**config.mk**
```make
export PLATFORM = ihp-sg13g2
export DESIGN_NAME = id_issue_ctrl_flat
export DESIGN_NICKNAME = d
export VERILOG_FILES = /design/src/rtl/id_issue_ctrl_pkg.sv /design/src/rtl/id_issue_ctrl_if.sv /design/src/rtl/id_hazard_scoreboard.sv /design/src/rtl/id_issue_ctrl.sv /design/src/flat_wrapper.sv
export SDC_FILE = /design/constraint.sdc
export NUM_CORES = 1
export LEC_CHECK = 0
export BUFFER_PORTS_ARGS = -buffer_cell sg13g2_buf_4
export CAP_MARGIN = 5
export CELL_PAD_IN_SITES_DETAIL_PLACEMENT = 0
export CELL_PAD_IN_SITES_GLOBAL_PLACEMENT = 1
export CORE_AREA = 18 18 112 125
export CTS_CLUSTER_DIAMETER = 150
export DETAILED_ROUTE_END_ITERATION = 8
export DIE_AREA = 0 0 130 143
export PLACE_DENSITY = 0.78
export SLEW_MARGIN = 15
export SYNTH_ARGS = -nofsm -noshare
export SYNTH_HDL_FRONTEND = slang
export SYNTH_SLANG_ARGS = --single-unit
```
**constraint.sdc**
```tcl
create_clock -name clk -period 1.2 [get_ports clk]
set_clock_uncertainty 0.15 [all_clocks]
set_input_delay 0.06 -clock clk [delete_from_list [all_inputs] [get_ports clk]]
set_output_delay 0.06 -clock clk [all_outputs]
set_load 0.005 [all_outputs]
```
**src/rtl/id_issue_ctrl_pkg.sv**
```systemverilog
// rtl/id_issue_ctrl_pkg.sv - shared types and constants for the decode/execute issue controller
//
// Purpose: forwarding-select encodings, issue FSM states, the issue control
//   bundle captured by the ID/EX registers, and the scoreboard slot record.
// Ports: none (package).
package id_issue_ctrl_pkg;

  localparam logic [1:0] FWD_RF    = 2'd0;
  localparam logic [1:0] FWD_EXMEM = 2'd1;
  localparam logic [1:0] FWD_MEMWB = 2'd2;

  typedef enum logic [1:0] {
    RUN,
    DRAIN,
    HALTED
  } issue_state_e;

  typedef struct packed {
    logic       halt;
    logic       alu_src;
    logic [4:0] alu_op;
    logic [3:0] jmp_type;
    logic       reg_wrenable;
    logic [4:0] write_reg;
    logic       mem_wrenable;
    logic       mem_to_reg;
  } issue_ctrl_t;

  typedef struct packed {
    logic       valid;
    logic [4:0] write_reg;
    logic       reg_wrenable;
    logic       mem_to_reg;
  } sb_slot_t;

  // A bubble is the all-zero bundle: no write, no jump, no memory, no halt.
  localparam issue_ctrl_t ISSUE_BUBBLE = '0;

  // True when a slot produces a register the consumer actually reads.
  // Register 0 is hardwired, so it never matches.
  function automatic logic src_hit(sb_slot_t slot, logic uses, logic [4:0] rs);
    return slot.valid && slot.reg_wrenable && (slot.write_reg != 5'd0) &&
           uses && (slot.write_reg == rs);
  endfunction

endpackage

```
**src/rtl/id_issue_ctrl_if.sv**
```systemverilog
// rtl/id_issue_ctrl_if.sv - decoder-to-issue and issue-to-ID/EX signal bundle
//
// Purpose: groups the decoded instruction, branch resolution, and the
//   registered issue bundle with its stall/halted status.
// Ports: none; modport master = decoder/pipeline side, slave = issue controller.
interface id_issue_ctrl_if #(
  parameter int PC_W = 5
);

  logic            dec_valid;
  logic [PC_W-1:0] dec_pc;
  logic            dec_halt;
  logic [4:0]      dec_rs1;
  logic [4:0]      dec_rs2;
  logic            dec_uses_rs1;
  logic            dec_uses_rs2;
  logic            dec_alu_src;
  logic [4:0]      dec_alu_op;
  logic [3:0]      dec_jmp_type;
  logic            dec_reg_wrenable;
  logic [4:0]      dec_write_reg;
  logic            dec_mem_wrenable;
  logic            dec_mem_to_reg;
  logic            ex_branch_taken;

  logic [PC_W-1:0] iss_pc;
  logic            iss_halt;
  logic            iss_alu_src;
  logic [4:0]      iss_alu_op;
  logic [3:0]      iss_jmp_type;
  logic            iss_reg_wrenable;
  logic [4:0]      iss_write_reg;
  logic            iss_mem_wrenable;
  logic            iss_mem_to_reg;
  logic [1:0]      iss_fwd_a;
  logic [1:0]      iss_fwd_b;
  logic            stall;
  logic            halted;

  modport master (
    output dec_valid, dec_pc, dec_halt, dec_rs1, dec_rs2, dec_uses_rs1, dec_uses_rs2,
           dec_alu_src, dec_alu_op, dec_jmp_type, dec_reg_wrenable, dec_write_reg,
           dec_mem_wrenable, dec_mem_to_reg, ex_branch_taken,
    input  iss_pc, iss_halt, iss_alu_src, iss_alu_op, iss_jmp_type, iss_reg_wrenable,
           iss_write_reg, iss_mem_wrenable, iss_mem_to_reg, iss_fwd_a, iss_fwd_b,
           stall, halted
  );

  modport slave (
    input  dec_valid, dec_pc, dec_halt, dec_rs1, dec_rs2, dec_uses_rs1, dec_uses_rs2,
           dec_alu_src, dec_alu_op, dec_jmp_type, dec_reg_wrenable, dec_write_reg,
           dec_mem_wrenable, dec_mem_to_reg, ex_branch_taken,
    output iss_pc, iss_halt, iss_alu_src, iss_alu_op, iss_jmp_type, iss_reg_wrenable,
           iss_write_reg, iss_mem_wrenable, iss_mem_to_reg, iss_fwd_a, iss_fwd_b,
           stall, halted
  );

endinterface

```
**src/rtl/id_hazard_scoreboard.sv**
```systemverilog
// rtl/id_hazard_scoreboard.sv - two-deep issue scoreboard with load-use and forwarding logic
//
// Purpose: slot E = instruction issued last cycle, slot M = two cycles ago.
//   Flags a load-use hazard against E and picks operand forwarding sources.
// Ports: clk, reset (sync, active-high); rs1_i/rs2_i/uses_rs*_i decoded sources;
//   issue_valid_i/issue_i bundle being issued this cycle; load_use_o;
//   fwd_a_o/fwd_b_o forwarding selects for the instruction being issued.
module id_hazard_scoreboard
  import id_issue_ctrl_pkg::*;
(
  input  logic        clk,
  input  logic        reset,
  input  logic [4:0]  rs1_i,
  input  logic [4:0]  rs2_i,
  input  logic        uses_rs1_i,
  input  logic        uses_rs2_i,
  input  logic        issue_valid_i,
  input  issue_ctrl_t issue_i,
  output logic        load_use_o,
  output logic [1:0]  fwd_a_o,
  output logic [1:0]  fwd_b_o
);

  sb_slot_t e_q, e_d, m_q, m_d;

  function automatic logic [1:0] fwd_sel(sb_slot_t e, sb_slot_t m, logic uses, logic [4:0] rs);
    // A load in E cannot forward yet; that case is stalled, so fall through.
    if (src_hit(e, uses, rs) && !e.mem_to_reg) return FWD_EXMEM;
    else if (src_hit(m, uses, rs))             return FWD_MEMWB;
    else                                       return FWD_RF;
  endfunction

  always_comb begin
    e_d.valid        = issue_valid_i;
    e_d.write_reg    = issue_i.write_reg;
    e_d.reg_wrenable = issue_i.reg_wrenable;
    e_d.mem_to_reg   = issue_i.mem_to_reg;
    m_d              = e_q;
  end

  assign load_use_o = e_q.mem_to_reg &&
                      (src_hit(e_q, uses_rs1_i, rs1_i) || src_hit(e_q, uses_rs2_i, rs2_i));
  assign fwd_a_o    = fwd_sel(e_q, m_q, uses_rs1_i, rs1_i);
  assign fwd_b_o    = fwd_sel(e_q, m_q, uses_rs2_i, rs2_i);

  always_ff @(posedge clk) begin
    if (reset) begin
      e_q <= '0;
      m_q <= '0;
    end else begin
      e_q <= e_d;
      m_q <= m_d;
    end
  end

endmodule

```
**src/rtl/id_issue_ctrl.sv**
```systemverilog
// rtl/id_issue_ctrl.sv - decode-side issue controller driving the ID/EX pipeline registers
//
// Purpose: issues decoded instructions with forwarding selects, inserts bubbles
//   on load-use hazards and taken branches, and drains then stops on halt.
// Ports: clk, reset (sync, active-high); bus (slave modport) carrying the
//   decoded instruction, ex_branch_taken, the registered iss_* bundle,
//   combinational stall and registered halted.
module id_issue_ctrl
  import id_issue_ctrl_pkg::*;
#(
  parameter int DRAIN_CYCLES = 3,
  parameter int PC_W         = 5
) (
  input logic           clk,
  input logic           reset,
  id_issue_ctrl_if.slave bus
);

  localparam int CNT_W = (DRAIN_CYCLES < 2) ? 1 : $clog2(DRAIN_CYCLES + 1);

  issue_state_e    state_q, state_d;
  logic [CNT_W-1:0] cnt_q, cnt_d;
  issue_ctrl_t     iss_q, iss_d, dec_ctrl;
  logic [PC_W-1:0] pc_q, pc_d;
  logic [1:0]      fwd_a_q, fwd_a_d, fwd_b_q, fwd_b_d;
  logic            halted_q, halted_d;
  logic            issue_valid, stall_c, load_use;
  logic [1:0]      sb_fwd_a, sb_fwd_b;

  assign dec_ctrl = '{halt:         bus.dec_halt,
                      alu_src:      bus.dec_alu_src,
                      alu_op:       bus.dec_alu_op,
                      jmp_type:     bus.dec_jmp_type,
                      reg_wrenable: bus.dec_reg_wrenable,
                      write_reg:    bus.dec_write_reg,
                      mem_wrenable: bus.dec_mem_wrenable,
                      mem_to_reg:   bus.dec_mem_to_reg};

  id_hazard_scoreboard u_sb (
    .clk          (clk),
    .reset        (reset),
    .rs1_i        (bus.dec_rs1),
    .rs2_i        (bus.dec_rs2),
    .uses_rs1_i   (bus.dec_uses_rs1),
    .uses_rs2_i   (bus.dec_uses_rs2),
    .issue_valid_i(issue_valid),
    .issue_i      (iss_d),
    .load_use_o   (load_use),
    .fwd_a_o      (sb_fwd_a),
    .fwd_b_o      (sb_fwd_b)
  );

  always_comb begin
    state_d     = state_q;
    cnt_d       = cnt_q;
    iss_d       = ISSUE_BUBBLE;
    pc_d        = '0;
    fwd_a_d     = FWD_RF;
    fwd_b_d     = FWD_RF;
    issue_valid = 1'b0;
    stall_c     = 1'b0;
    unique case (state_q)
      RUN: begin
        // A taken branch kills the decoder's instruction, so neither a hazard
        // stall nor a halt in that slot matters.
        if (!bus.ex_branch_taken && bus.dec_valid) begin
          if (load_use) begin
            stall_c = 1'b1;
          end else begin
            iss_d       = dec_ctrl;
            pc_d        = bus.dec_pc;
            fwd_a_d     = sb_fwd_a;
            fwd_b_d     = sb_fwd_b;
            issue_valid = 1'b1;
            if (bus.dec_halt) begin
              state_d = DRAIN;
              cnt_d   = CNT_W'(DRAIN_CYCLES);
            end
          end
        end
      end
      DRAIN: begin
        // The halt is committed; branch resolution is ignored from here on.
        stall_c = 1'b1;
        cnt_d   = cnt_q - CNT_W'(1);
        if (cnt_q == CNT_W'(1)) state_d = HALTED;
      end
      HALTED: stall_c = 1'b1;
      default: state_d = RUN;
    endcase
    halted_d = (state_d == HALTED);
    if (reset) stall_c = 1'b0;
  end

  always_ff @(posedge clk) begin
    if (reset) begin
      state_q  <= RUN;
      cnt_q    <= '0;
      iss_q    <= ISSUE_BUBBLE;
      pc_q     <= '0;
      fwd_a_q  <= FWD_RF;
      fwd_b_q  <= FWD_RF;
      halted_q <= 1'b0;
    end else begin
      state_q  <= state_d;
      cnt_q    <= cnt_d;
      iss_q    <= iss_d;
      pc_q     <= pc_d;
      fwd_a_q  <= fwd_a_d;
      fwd_b_q  <= fwd_b_d;
      halted_q <= halted_d;
    end
  end

  assign bus.iss_pc           = pc_q;
  assign bus.iss_halt         = iss_q.halt;
  assign bus.iss_alu_src      = iss_q.alu_src;
  assign bus.iss_alu_op       = iss_q.alu_op;
  assign bus.iss_jmp_type     = iss_q.jmp_type;
  assign bus.iss_reg_wrenable = iss_q.reg_wrenable;
  assign bus.iss_write_reg    = iss_q.write_reg;
  assign bus.iss_mem_wrenable = iss_q.mem_wrenable;
  assign bus.iss_mem_to_reg   = iss_q.mem_to_reg;
  assign bus.iss_fwd_a        = fwd_a_q;
  assign bus.iss_fwd_b        = fwd_b_q;
  assign bus.stall            = stall_c;
  assign bus.halted           = halted_q;

endmodule

```
**src/flat_wrapper.sv**
```systemverilog
// flat-port wrapper written by rule: the top's interface ports become plain ports
module id_issue_ctrl_flat import id_issue_ctrl_pkg::*;
#(
  parameter int DRAIN_CYCLES = 3,
  parameter int PC_W         = 5
)
  (clk, reset, bus_dec_valid, bus_dec_pc, bus_dec_halt, bus_dec_rs1, bus_dec_rs2, bus_dec_uses_rs1, bus_dec_uses_rs2, bus_dec_alu_src, bus_dec_alu_op, bus_dec_jmp_type, bus_dec_reg_wrenable, bus_dec_write_reg, bus_dec_mem_wrenable, bus_dec_mem_to_reg, bus_ex_branch_taken, bus_iss_pc, bus_iss_halt, bus_iss_alu_src, bus_iss_alu_op, bus_iss_jmp_type, bus_iss_reg_wrenable, bus_iss_write_reg, bus_iss_mem_wrenable, bus_iss_mem_to_reg, bus_iss_fwd_a, bus_iss_fwd_b, bus_stall, bus_halted);
  id_issue_ctrl_if #(.PC_W(PC_W)) bus_i ();
  input logic clk;
  input logic reset;
  input wire logic [$bits(bus_i.dec_valid)-1:0] bus_dec_valid;
  input wire logic [$bits(bus_i.dec_pc)-1:0] bus_dec_pc;
  input wire logic [$bits(bus_i.dec_halt)-1:0] bus_dec_halt;
  input wire logic [$bits(bus_i.dec_rs1)-1:0] bus_dec_rs1;
  input wire logic [$bits(bus_i.dec_rs2)-1:0] bus_dec_rs2;
  input wire logic [$bits(bus_i.dec_uses_rs1)-1:0] bus_dec_uses_rs1;
  input wire logic [$bits(bus_i.dec_uses_rs2)-1:0] bus_dec_uses_rs2;
  input wire logic [$bits(bus_i.dec_alu_src)-1:0] bus_dec_alu_src;
  input wire logic [$bits(bus_i.dec_alu_op)-1:0] bus_dec_alu_op;
  input wire logic [$bits(bus_i.dec_jmp_type)-1:0] bus_dec_jmp_type;
  input wire logic [$bits(bus_i.dec_reg_wrenable)-1:0] bus_dec_reg_wrenable;
  input wire logic [$bits(bus_i.dec_write_reg)-1:0] bus_dec_write_reg;
  input wire logic [$bits(bus_i.dec_mem_wrenable)-1:0] bus_dec_mem_wrenable;
  input wire logic [$bits(bus_i.dec_mem_to_reg)-1:0] bus_dec_mem_to_reg;
  input wire logic [$bits(bus_i.ex_branch_taken)-1:0] bus_ex_branch_taken;
  output wire logic [$bits(bus_i.iss_pc)-1:0] bus_iss_pc;
  output wire logic [$bits(bus_i.iss_halt)-1:0] bus_iss_halt;
  output wire logic [$bits(bus_i.iss_alu_src)-1:0] bus_iss_alu_src;
  output wire logic [$bits(bus_i.iss_alu_op)-1:0] bus_iss_alu_op;
  output wire logic [$bits(bus_i.iss_jmp_type)-1:0] bus_iss_jmp_type;
  output wire logic [$bits(bus_i.iss_reg_wrenable)-1:0] bus_iss_reg_wrenable;
  output wire logic [$bits(bus_i.iss_write_reg)-1:0] bus_iss_write_reg;
  output wire logic [$bits(bus_i.iss_mem_wrenable)-1:0] bus_iss_mem_wrenable;
  output wire logic [$bits(bus_i.iss_mem_to_reg)-1:0] bus_iss_mem_to_reg;
  output wire logic [$bits(bus_i.iss_fwd_a)-1:0] bus_iss_fwd_a;
  output wire logic [$bits(bus_i.iss_fwd_b)-1:0] bus_iss_fwd_b;
  output wire logic [$bits(bus_i.stall)-1:0] bus_stall;
  output wire logic [$bits(bus_i.halted)-1:0] bus_halted;
  assign bus_i.dec_valid = bus_dec_valid;
  assign bus_i.dec_pc = bus_dec_pc;
  assign bus_i.dec_halt = bus_dec_halt;
  assign bus_i.dec_rs1 = bus_dec_rs1;
  assign bus_i.dec_rs2 = bus_dec_rs2;
  assign bus_i.dec_uses_rs1 = bus_dec_uses_rs1;
  assign bus_i.dec_uses_rs2 = bus_dec_uses_rs2;
  assign bus_i.dec_alu_src = bus_dec_alu_src;
  assign bus_i.dec_alu_op = bus_dec_alu_op;
  assign bus_i.dec_jmp_type = bus_dec_jmp_type;
  assign bus_i.dec_reg_wrenable = bus_dec_reg_wrenable;
  assign bus_i.dec_write_reg = bus_dec_write_reg;
  assign bus_i.dec_mem_wrenable = bus_dec_mem_wrenable;
  assign bus_i.dec_mem_to_reg = bus_dec_mem_to_reg;
  assign bus_i.ex_branch_taken = bus_ex_branch_taken;
  assign bus_iss_pc = bus_i.iss_pc;
  assign bus_iss_halt = bus_i.iss_halt;
  assign bus_iss_alu_src = bus_i.iss_alu_src;
  assign bus_iss_alu_op = bus_i.iss_alu_op;
  assign bus_iss_jmp_type = bus_i.iss_jmp_type;
  assign bus_iss_reg_wrenable = bus_i.iss_reg_wrenable;
  assign bus_iss_write_reg = bus_i.iss_write_reg;
  assign bus_iss_mem_wrenable = bus_i.iss_mem_wrenable;
  assign bus_iss_mem_to_reg = bus_i.iss_mem_to_reg;
  assign bus_iss_fwd_a = bus_i.iss_fwd_a;
  assign bus_iss_fwd_b = bus_i.iss_fwd_b;
  assign bus_stall = bus_i.stall;
  assign bus_halted = bus_i.halted;
  id_issue_ctrl #(.DRAIN_CYCLES(DRAIN_CYCLES), .PC_W(PC_W)) u_core (.clk(clk), .reset(reset), .bus(bus_i));
endmodule
```
* Word-level counts from Yosys, hierarchy flattened *
Cells that the tools add are included.
W data, S select, Z words.

storage, ports and cells
  register bits after elaboration = 41
  input port bits = 40
  output and inout port bits = 30
  word-level logic and storage cells = 81

operators by class
  add/subtract/negate cells = 1
  eq/ne operators = 11
  muxes and demuxes = 18
  bitwise operators = 2
  reduce and logical (&&, ||, !) cells = 29

operators by type and width
  kind                   count
  $eq A5 B5 Y1           4
  $mux W2                9
  $logic_and A1 B1 Y1    16
  $reduce_bool A5 Y1     2
  $reduce_or A5 Y1       2
  $mux W1                6
  $pmux W2 S3            1
  $eq A2 B1 Y1 const B   2
  $eq A2 B2 Y1 const B   2
  $ne A2 B2 Y1 const B   2
  $pmux W2 S2            1
  $reduce_and A4 Y1      1
  $reduce_or A4 Y1       1
  $reduce_or A3 Y1       1
  $logic_not A1 Y1       2
  $logic_not A2 Y1       1
  $ne A2 B1 Y1 const B   1
  $not A1 Y1             2
  $pmux W1 S2            1
  $reduce_bool A2 Y1     1
  $reduce_or A2 Y1       1
  $sub A2 B1 Y2 const B  1
  $logic_or A1 B1 Y1     1

* Logic depth before layout (Yosys ltp) *
Gate-level depths: netlist (run 1).

  word-level depth = 10
  gate-level depth with buffers = 7

* By module *
Synthesis (run 1) repeated with hierarchy kept, for this count alone.

unflattened totals
  cells, all modules = 182
  area, all modules = 3744.9 µm²

by module, submodules not included
  module                instances  cells an instance  area each (µm²)
  id_issue_ctrl         1          109                2320.6
  id_hazard_scoreboard  1          73                 1424.3

* Least setup slack after synthesis (run 1) *
No wires, ideal clock.

  kind = reg2reg
  start = reg, netlist name u_core.bus.iss_write_reg[3]
  end = reg u_core.iss_q, in the netlist u_core.bus.iss_alu_op[0]
  arrival time = 0.970 ns
  required time = 0.934 ns
  slack = -0.036 ns
  cell stages (with the launch flop) = 8
  buffers on the path = 2
  clock period less this slack = 1.236 ns
  cells stage by stage = dfrbpq_1 -> xor2_1 -> nor4_2 -> a22oi_1 -> o21ai_1 -> buf_4 -> buf_16 -> nor2_2

RTL lines
  what                  RTL line              RTL
  end signal, assigned  id_issue_ctrl.sv:107  iss_q <= iss_d;
  end, declared         id_issue_ctrl.sv:23   issue_ctrl_t iss_q, iss_d, dec_ctrl;

==> flow_metrics.py, run 1 <==
metrics = {
    "setup_path": {
        "timing.rr.start": "u_core.bus.iss_write_reg[1]$_SDFF_PP0_",
        "r2r_end": "u_core.bus.iss_write_reg[2]$_SDFF_PP0_",
        "rr_worst_depth": 8,
        "arrival_ps": 1340,
        "critical-path-max-stage-delay_ps": 200,
        "cpMaxStageDelayCell": "dfrbpq_2",
        "path_class": "reg -> reg",
        "crit_fanout": 8,
        "required_ps": 1160,
        "endpoint_kind": "register",
        "r2r_setup_slack_ps": -180,
        "crit_chain": "xor2_1 -> nor4_2 -> a22oi_1 -> buf_1 -> o21ai_1 -> buf_8 -> buf_16 -> nor2_2",
        "startpoint_type": "register",
    },
    "run_status": {
        "violations": "negative setup slack",
        "status": "finished with violations",
    },
    "sta": {
        "drv_slew": 0,
        "final_hold_viol_count": 0,
        "drv_fanout": 0,
        "rsz0062_at_grt": "yes",
        "max_freq_ghz": 0.726,
        "maxSlewHeadroom": 0.923,
        "layout_min_cycle_time_ps": 1380,
        "setup_ws_ps": -177,
        "setup_viol": 30,
        "worstMarginPinSlew_ps": 193,
        "finalSetupTns_ps": -4680,
        "period_share": 1.15,
    },
    "clock_tree": {
        "clock_sinks": 40,
        "h-tree-depth": 3,
        "cts_tree": "done",
        "cts_buffers": 9,
        "clk_pin_slew_ps": 40,
        "clockBufferDepth": 2,
        "clockRootBuffer": "buf_4",
        "insertion_delay_ps": 230,
    },
    "grt": {
        "grt_pass1_wl_um": 11700,
        "antenna_found_initial": 0,
        "grt_pass1_vias": 1762,
        "grt_overflow_total": 0,
        "grt_max_degree": 9,
        "grt_use_total": 0.0583,
    },
    "layout": {
        "n_fill_cell": 518,
        "largest_reg_flops": 7,
        "syn_to_final_growth_pct": 71.7,
        "nets": 405,
        "drive_gt1_frac": 0.346,
        "top_register": "u_core.u_sb.m_q",
        "n_antenna_cell": 0,
    },
    "logic_synthesis": {
        "synth_most_common_cell": "dfrbpq_1",
        "ys_seq_area_frac": 0.575,
        "synthesis.area_um2": 3410,
        "ys_warn_count": 1,
        "synth-seq-cells": 40,
        "netlist.top_cell.by_area": "dfrbpq_1",
        "synth_ff_type": "dfrbpq_1",
        "post_synth_inst_count": 182,
        "yosys-top-cells-count": "dfrbpq_1 (40), inv_1 (25), nor2_2 (19), xor2_1 (16), nor2_1 (11)",
        "synth_top_area_share": 0.575,
        "yosysUniqueCellTypes": 26,
        "synth_area_per_cell_um2": 18.7,
        "yosys-top-cells-area": "dfrbpq_1 (58%), xor2_1 (6.8%), nor2_2 (6.1%)",
    },
    "detailed_routing": {
        "highest_layer": "Metal5",
        "drc": 0,
        "wl_um": 7340,
        "wl_metal3_um": 2800,
        "dr_wl_metal4_um": 111,
        "first_iter_violations": 62,
        "post_drt_wl_per_cell_um": 19.8,
        "via_count": 1576,
        "ant_nets": 0,
        "metal2_length_um": 4420,
        "drt_pre_antenna_iters": 4,
        "via_per_inst": 4.26,
    },
    "pwr": {
        "vdd_ir_drop_max_v": 0.00676,
        "combPwrFrac": 0.120,
        "p_clk_frac": 0.229,
        "power_w": 0.00285,
        "switching_share": 0.156,
        "p_leak_nw": 305,
        "seqPwrFrac": 0.651,
        "power_density_nw_per_um2": 488,
        "p_switching_w": 0.000445,
        "p_int_w": 0.00241,
    },
    "die": {
        "die_w_um": 130,
        "pin_count": 70,
        "rows": 28,
        "start_util": 0.344,
        "tap_cells": 0,
        "die-area_um2": 18600,
        "fp.coreArea_um2": 9910,
        "dieHeight_um": 143,
    },
    "placement": {
        "finalWeightedCongestion": 0.533,
        "place_hpwl_um": 5380,
        "numPortBuffers": 69,
    },
    "hold_path": {
        "min_path_cells": 6,
        "min_to": "u_core.bus.iss_fwd_b[1]$_SDFF_PP0_",
        "hold_start": "reset",
        "hp-class": "in -> reg",
    },
    "run": {
        "drv_cap": 0,
    },
}
power by group through the flow:
stage / clock, W / combinational [W] / sequential, W
3_3_place_gp: 0 / 0.000233 / 0.00188
3_5_place_dp: 0 / 0.000234 / 0.00188
5_1_grt: 0.000752 / 0.000370 / 0.00186
4_1_cts: 0.000691 / 0.000325 / 0.00186
2_1_floorplan: 0 / 0.000108 / 0.00188
6_report: 0.000653 / 0.000341 / 0.00186
cell type report:
type | instances | area [um2] | area share
Clock buffer | 16 | 181 | 0.0310
Inverter | 26 | 145 | 0.0248
Multi-Input combinational cell | 106 | 1190 | 0.204
Sequential cell | 40 | 1970 | 0.336
Tie cell | 40 | 290 | 0.0497
Timing Repair Buffer | 142 | 2070 | 0.354
worst max-delay path by stage:
stage               slack, ps                                      to  depth (start not counted)                                   start
finish                   -180  u_core.bus.iss_write_reg[2]$_SDFF_PP0_                          8  u_core.bus.iss_write_reg[1]$_SDFF_PP0_
global route             -280                               bus_stall                          7  u_core.bus.iss_write_reg[1]$_SDFF_PP0_
CTS                      -200                               bus_stall                          7  u_core.bus.iss_write_reg[2]$_SDFF_PP0_
detailed placement       -110     u_core.bus.iss_alu_op[3]$_SDFF_PP0_                          7  u_core.bus.iss_write_reg[2]$_SDFF_PP0_
global placement         -100  u_core.bus.iss_write_reg[0]$_SDFF_PP0_                          7  u_core.bus.iss_write_reg[2]$_SDFF_PP0_
floorplan                  -4  u_core.bus.iss_write_reg[1]$_SDFF_PP0_                          7  u_core.bus.iss_write_reg[0]$_SDFF_PP0_
what timing repair did:
action	in CTS	in global routing
setup buffers	14	4
hold buffers	33	0
setup endpoints to repair	31	33
resized for setup	18	10
hold endpoints to repair	32	0
pin swaps	8	7
per-stage QoR:
| stage | utilization | instances | area (um2) | worst slack [ps] | hold WS (ps) |
|---|---|---|---|---|---|
| floorplan | - | 221 | 3690 | -4.18 | -6.14 |
| global placement | 0.484 | 306 | 4790 | -95.4 | 60.4 |
| detailed placement | 0.484 | 306 | 4790 | -114 | 60.5 |
| CTS | 0.581 | 368 | 5760 | -203 | 0.0683 |
| global route | 0.590 | 370 | 5850 | -277 | 12.9 |
| finish | 0.590 | 370 | 5850 | -177 | 20.4 |
layout by cell type (no fill, tap or decap), types with 4 or more instances in the layout:
cell,Yosys,final
buf_4,1,77
tiehi,1,40
dfrbpq_1,40,36
dlygate4sd3_1,0,33
buf_1,6,32
inv_1,25,24
nor2_2,19,23
xor2_1,16,16
nor2b_1,9,9
nor2_1,11,7
buf_2,0,7
and3_1,5,5
o21ai_1,5,5
buf_8,0,5
a21oi_1,5,4
xnor2_1,4,4
and2_1,4,4
nor4_1,5,4
buf_16,2,4
dfrbpq_2,0,4
routing by layer:
| layer | track usage | vias to the layer above |
|---|---|---|
| Metal3 | 0.0794 | 20 |
| Metal5 | 0 | - |
| Metal4 | 0.00159 | 2 |
| Metal2 | 0.167 | 625 |
| Metal1 | - | 929 |
logic make-up (layout without fill, tap and decap cells):
| kind of cell | Yosys count | in the layout | synth area share |
|---|---|---|---|
| AND/OR/NAND/NOR | 75 | 75 | 0.222 |
| AO/OA/AOI/OAI | 11 | 11 | 0.0298 |
| XOR/XNOR | 20 | 20 | 0.0852 |
| other | 1 | 40 | 0.00213 |
| flip-flops | 40 | 40 | 0.575 |
| buffers and inverters | 35 | 184 | 0.0858 |
critical path, delay by kind of cell (launching register included):
family | cells | cell delay [ps]
buffers and inverters | 3 | 340
flip-flops | 1 | 200
AND/OR/NAND/NOR | 2 | 190
XOR/XNOR | 1 | 100
AO/OA/AOI/OAI | 2 | 280
Power figures use the tool's default switching activity.
==> run 2, diff against run 1 <==
--- a/config.mk
+++ b/config.mk
@@ -5,7 +5,7 @@
 export SDC_FILE = /design/constraint.sdc
 export NUM_CORES = 1
 export LEC_CHECK = 0
-export BUFFER_PORTS_ARGS = -buffer_cell sg13g2_buf_4
+export BUFFER_PORTS_ARGS = -buffer_cell sg13g2_buf_1
 export CAP_MARGIN = 5
 export CELL_PAD_IN_SITES_DETAIL_PLACEMENT = 0
 export CELL_PAD_IN_SITES_GLOBAL_PLACEMENT = 1
@@ -13,6 +13,7 @@
 export CTS_CLUSTER_DIAMETER = 150
 export DETAILED_ROUTE_END_ITERATION = 8
 export DIE_AREA = 0 0 130 143
+export GPL_ROUTABILITY_DRIVEN = 0
 export PLACE_DENSITY = 0.78
 export SLEW_MARGIN = 15
 export SYNTH_ARGS = -nofsm -noshare
==> run 2 against run 1 <==
Compared with the run above:
- the flow still finishes with violations (negative setup slack)
- register-to-register slack barely moved
- highest routed layer is now Metal4
- core utilization fell by 6.7 points
- global-route usage fell by 0.36 points
- largest cell class is now flip-flops and latches
- via count decreased by 3.1%
- maximum frequency down 2.2%
- count of clock-buffer cells in the layout down 2
- final cell count decreased by 2.4%
==> flow_metrics.py, run 2 (synthesis gave the netlist of run 1 again) <==
metrics = {
    "die": {
        "start_util": 0.344,
        "fp.coreArea_um2": 9910,
        "die-area_um2": 18600,
        "pin_count": 70,
        "tap_cells": 0,
        "die_w_um": 130,
        "rows": 28,
        "dieHeight_um": 143,
    },
    "clock_tree": {
        "clockBufferDepth": 2,
        "cts_buffers": 9,
        "cts_tree": "done",
        "clock_sinks": 40,
        "insertion_delay_ps": 230,
        "clk_pin_slew_ps": 40,
        "h-tree-depth": 3,
        "clockRootBuffer": "buf_4",
    },
    "pwr": {
        "vdd_ir_drop_max_v": 0.00340,
        "power_density_nw_per_um2": 529,
        "p_leak_nw": 329,
    },
    "layout": {
        "largest_reg_flops": 7,
        "drive_gt1_frac": 0.144,
        "n_antenna_cell": 0,
        "mostFrequentLayoutCells": "buf_1 (99), tiehi (40), dfrbpq_1 (36)",
        "layout_commonest_cell": "buf_1",
        "fin_cells": 361,
        "syn_to_final_growth_pct": 52.3,
        "top_register": "u_core.u_sb.m_q",
        "final_util": 0.523,
        "nets": 398,
    },
    "sta": {
        "max_freq_ghz": 0.711,
        "period_share": 1.17,
        "drv_fanout": 0,
        "layout_min_cycle_time_ps": 1410,
        "setup_ws_ps": -207,
        "setup_viol": 29,
        "maxSlewHeadroom": 0.915,
        "final_hold_viol_count": 0,
        "whs_ps": 2.41,
        "rsz0062_at_grt": "yes",
        "worstMarginPinSlew_ps": 214,
        "drv_slew": 0,
    },
    "setup_path": {
        "arrival_ps": 1200,
        "cp_num_buf_inv": 2,
        "crit_fanout": 3,
        "critical-path-max-stage-delay_ps": 200,
        "cpMostUsedCell": "buf_2",
        "required_ps": 990,
        "endpoint_kind": "output port",
        "path_class": "reg -> out",
        "crit_chain": "xor2_1 -> nor4_2 -> a22oi_1 -> buf_2 -> nor3_2 -> or2_1 -> buf_2",
        "startpoint_type": "register",
        "crit_family": "simple AND/OR/NAND/NOR gates",
        "cpMaxStageDelayCell": "dfrbpq_2",
    },
    "detailed_routing": {
        "via_count": 1527,
        "ant_nets": 0,
        "via_per_inst": 4.23,
        "post_drt_wl_per_cell_um": 19.2,
        "drt_pre_antenna_iters": 4,
        "wl_um": 6950,
        "drc": 0,
        "first_iter_violations": 77,
    },
    "placement": {
        "numPortBuffers": 69,
        "dp.cells": 313,
        "place_ws_ps": -86.1,
        "place_hpwl_um": 5150,
    },
    "run_status": {
        "status": "finished with violations",
        "violations": "negative setup slack",
    },
    "hold_path": {
        "hp-class": "in -> reg",
    },
    "grt": {
        "grt_max_degree": 9,
        "grt_use_total": 0.0547,
        "grt_overflow_total": 0,
        "antenna_found_initial": 0,
        "grt_pass1_wl_um": 10800,
        "grt_pass1_vias": 1648,
    },
    "run": {
        "drv_cap": 0,
    },
}
==> run 2: cell count changes in the layout (fill, tap and decap cells not counted), moves of 2 or more <==
cell           previous run  this run
inv_2                     2         0
buf_4                    77         9
dlygate4sd3_1            33        29
buf_2                     7         4
buf_1                    32        99
==> run 2: routing by layer <==
| layer | track usage | routed length, um | vias up |
|---|---|---|---|
| Metal5 | 0 | 0 | - |
| Metal4 | 0.00106 | 72 | 0 |
| Metal3 | 0.0772 | 2800 | 14 |
| Metal2 | 0.153 | 4080 | 601 |
| Metal1 | - | - | 912 |
==> run 2: area by class of cell <==
| cell class | instances | area (um2) |
|---|---|---|
| Timing Repair Buffer | 135 | 1450 |
| Multi-Input combinational cell | 106 | 1170 |
| Fill cell | 564 | 4720 |
| Inverter | 26 | 147 |
| Sequential cell | 40 | 1970 |
| Clock buffer | 14 | 167 |
| Tie cell | 40 | 290 |
==> run 2: stage by stage <==
stage               TNS, ps  power, W  cell area [um2]
finish                -4390   0.00275             5190
detailed placement    -1610   0.00207             4390
floorplan             -79.4   0.00199             3690
CTS                   -2380   0.00277             5150
global placement      -1460   0.00207             4390
global route          -6490   0.00286             5190
==> run 2: worst paths after layout <==
path / start / to / slack [ps] / cells past startpoint
max: u_core.bus.iss_write_reg[3]$_SDFF_PP0_ / bus_stall / -210 / 7
min: bus_ex_branch_taken / u_core.bus.iss_fwd_a[0]$_SDFF_PP0_ / 2 / 4
max reg2reg: u_core.bus.iss_write_reg[3]$_SDFF_PP0_ / u_core.bus.iss_pc[1]$_SDFF_PP0_ / -170 / 8
min reg2reg: u_core.u_sb.e_q[7]$_SDFF_PP0_ / u_core.u_sb.m_q[7]$_SDFF_PP0_ / 120 / 1
==> run 2: what timing repair did <==
action / CTS / global route
hold buffers: 29 / 0
pin swaps: 6 / 4
endpoints found under the hold margin: 30 / 0
setup endpoints to repair: 29 / 33
setup buffers: 2 / 4
gates resized for setup: 12 / 3
==> run 2: report_power, final <==
group	total [W]	switching [W]	internal [W]
clock network	0.000620	0.000299	0.000321
registers	0.00186	0.0000131	0.00184
logic	0.000267	0.000110	0.000157
total	0.00275	0.000422	0.00232
==> run 2: worst reg2reg max path, stage delays in order (launching register included) <==
cell and delay, ps:
dfrbpq_2 200, xor2_1 110, nor4_2 170, a22oi_1 140
buf_1 100, o21ai_1 130, buf_8 140, buf_16 90
nor2_2 30
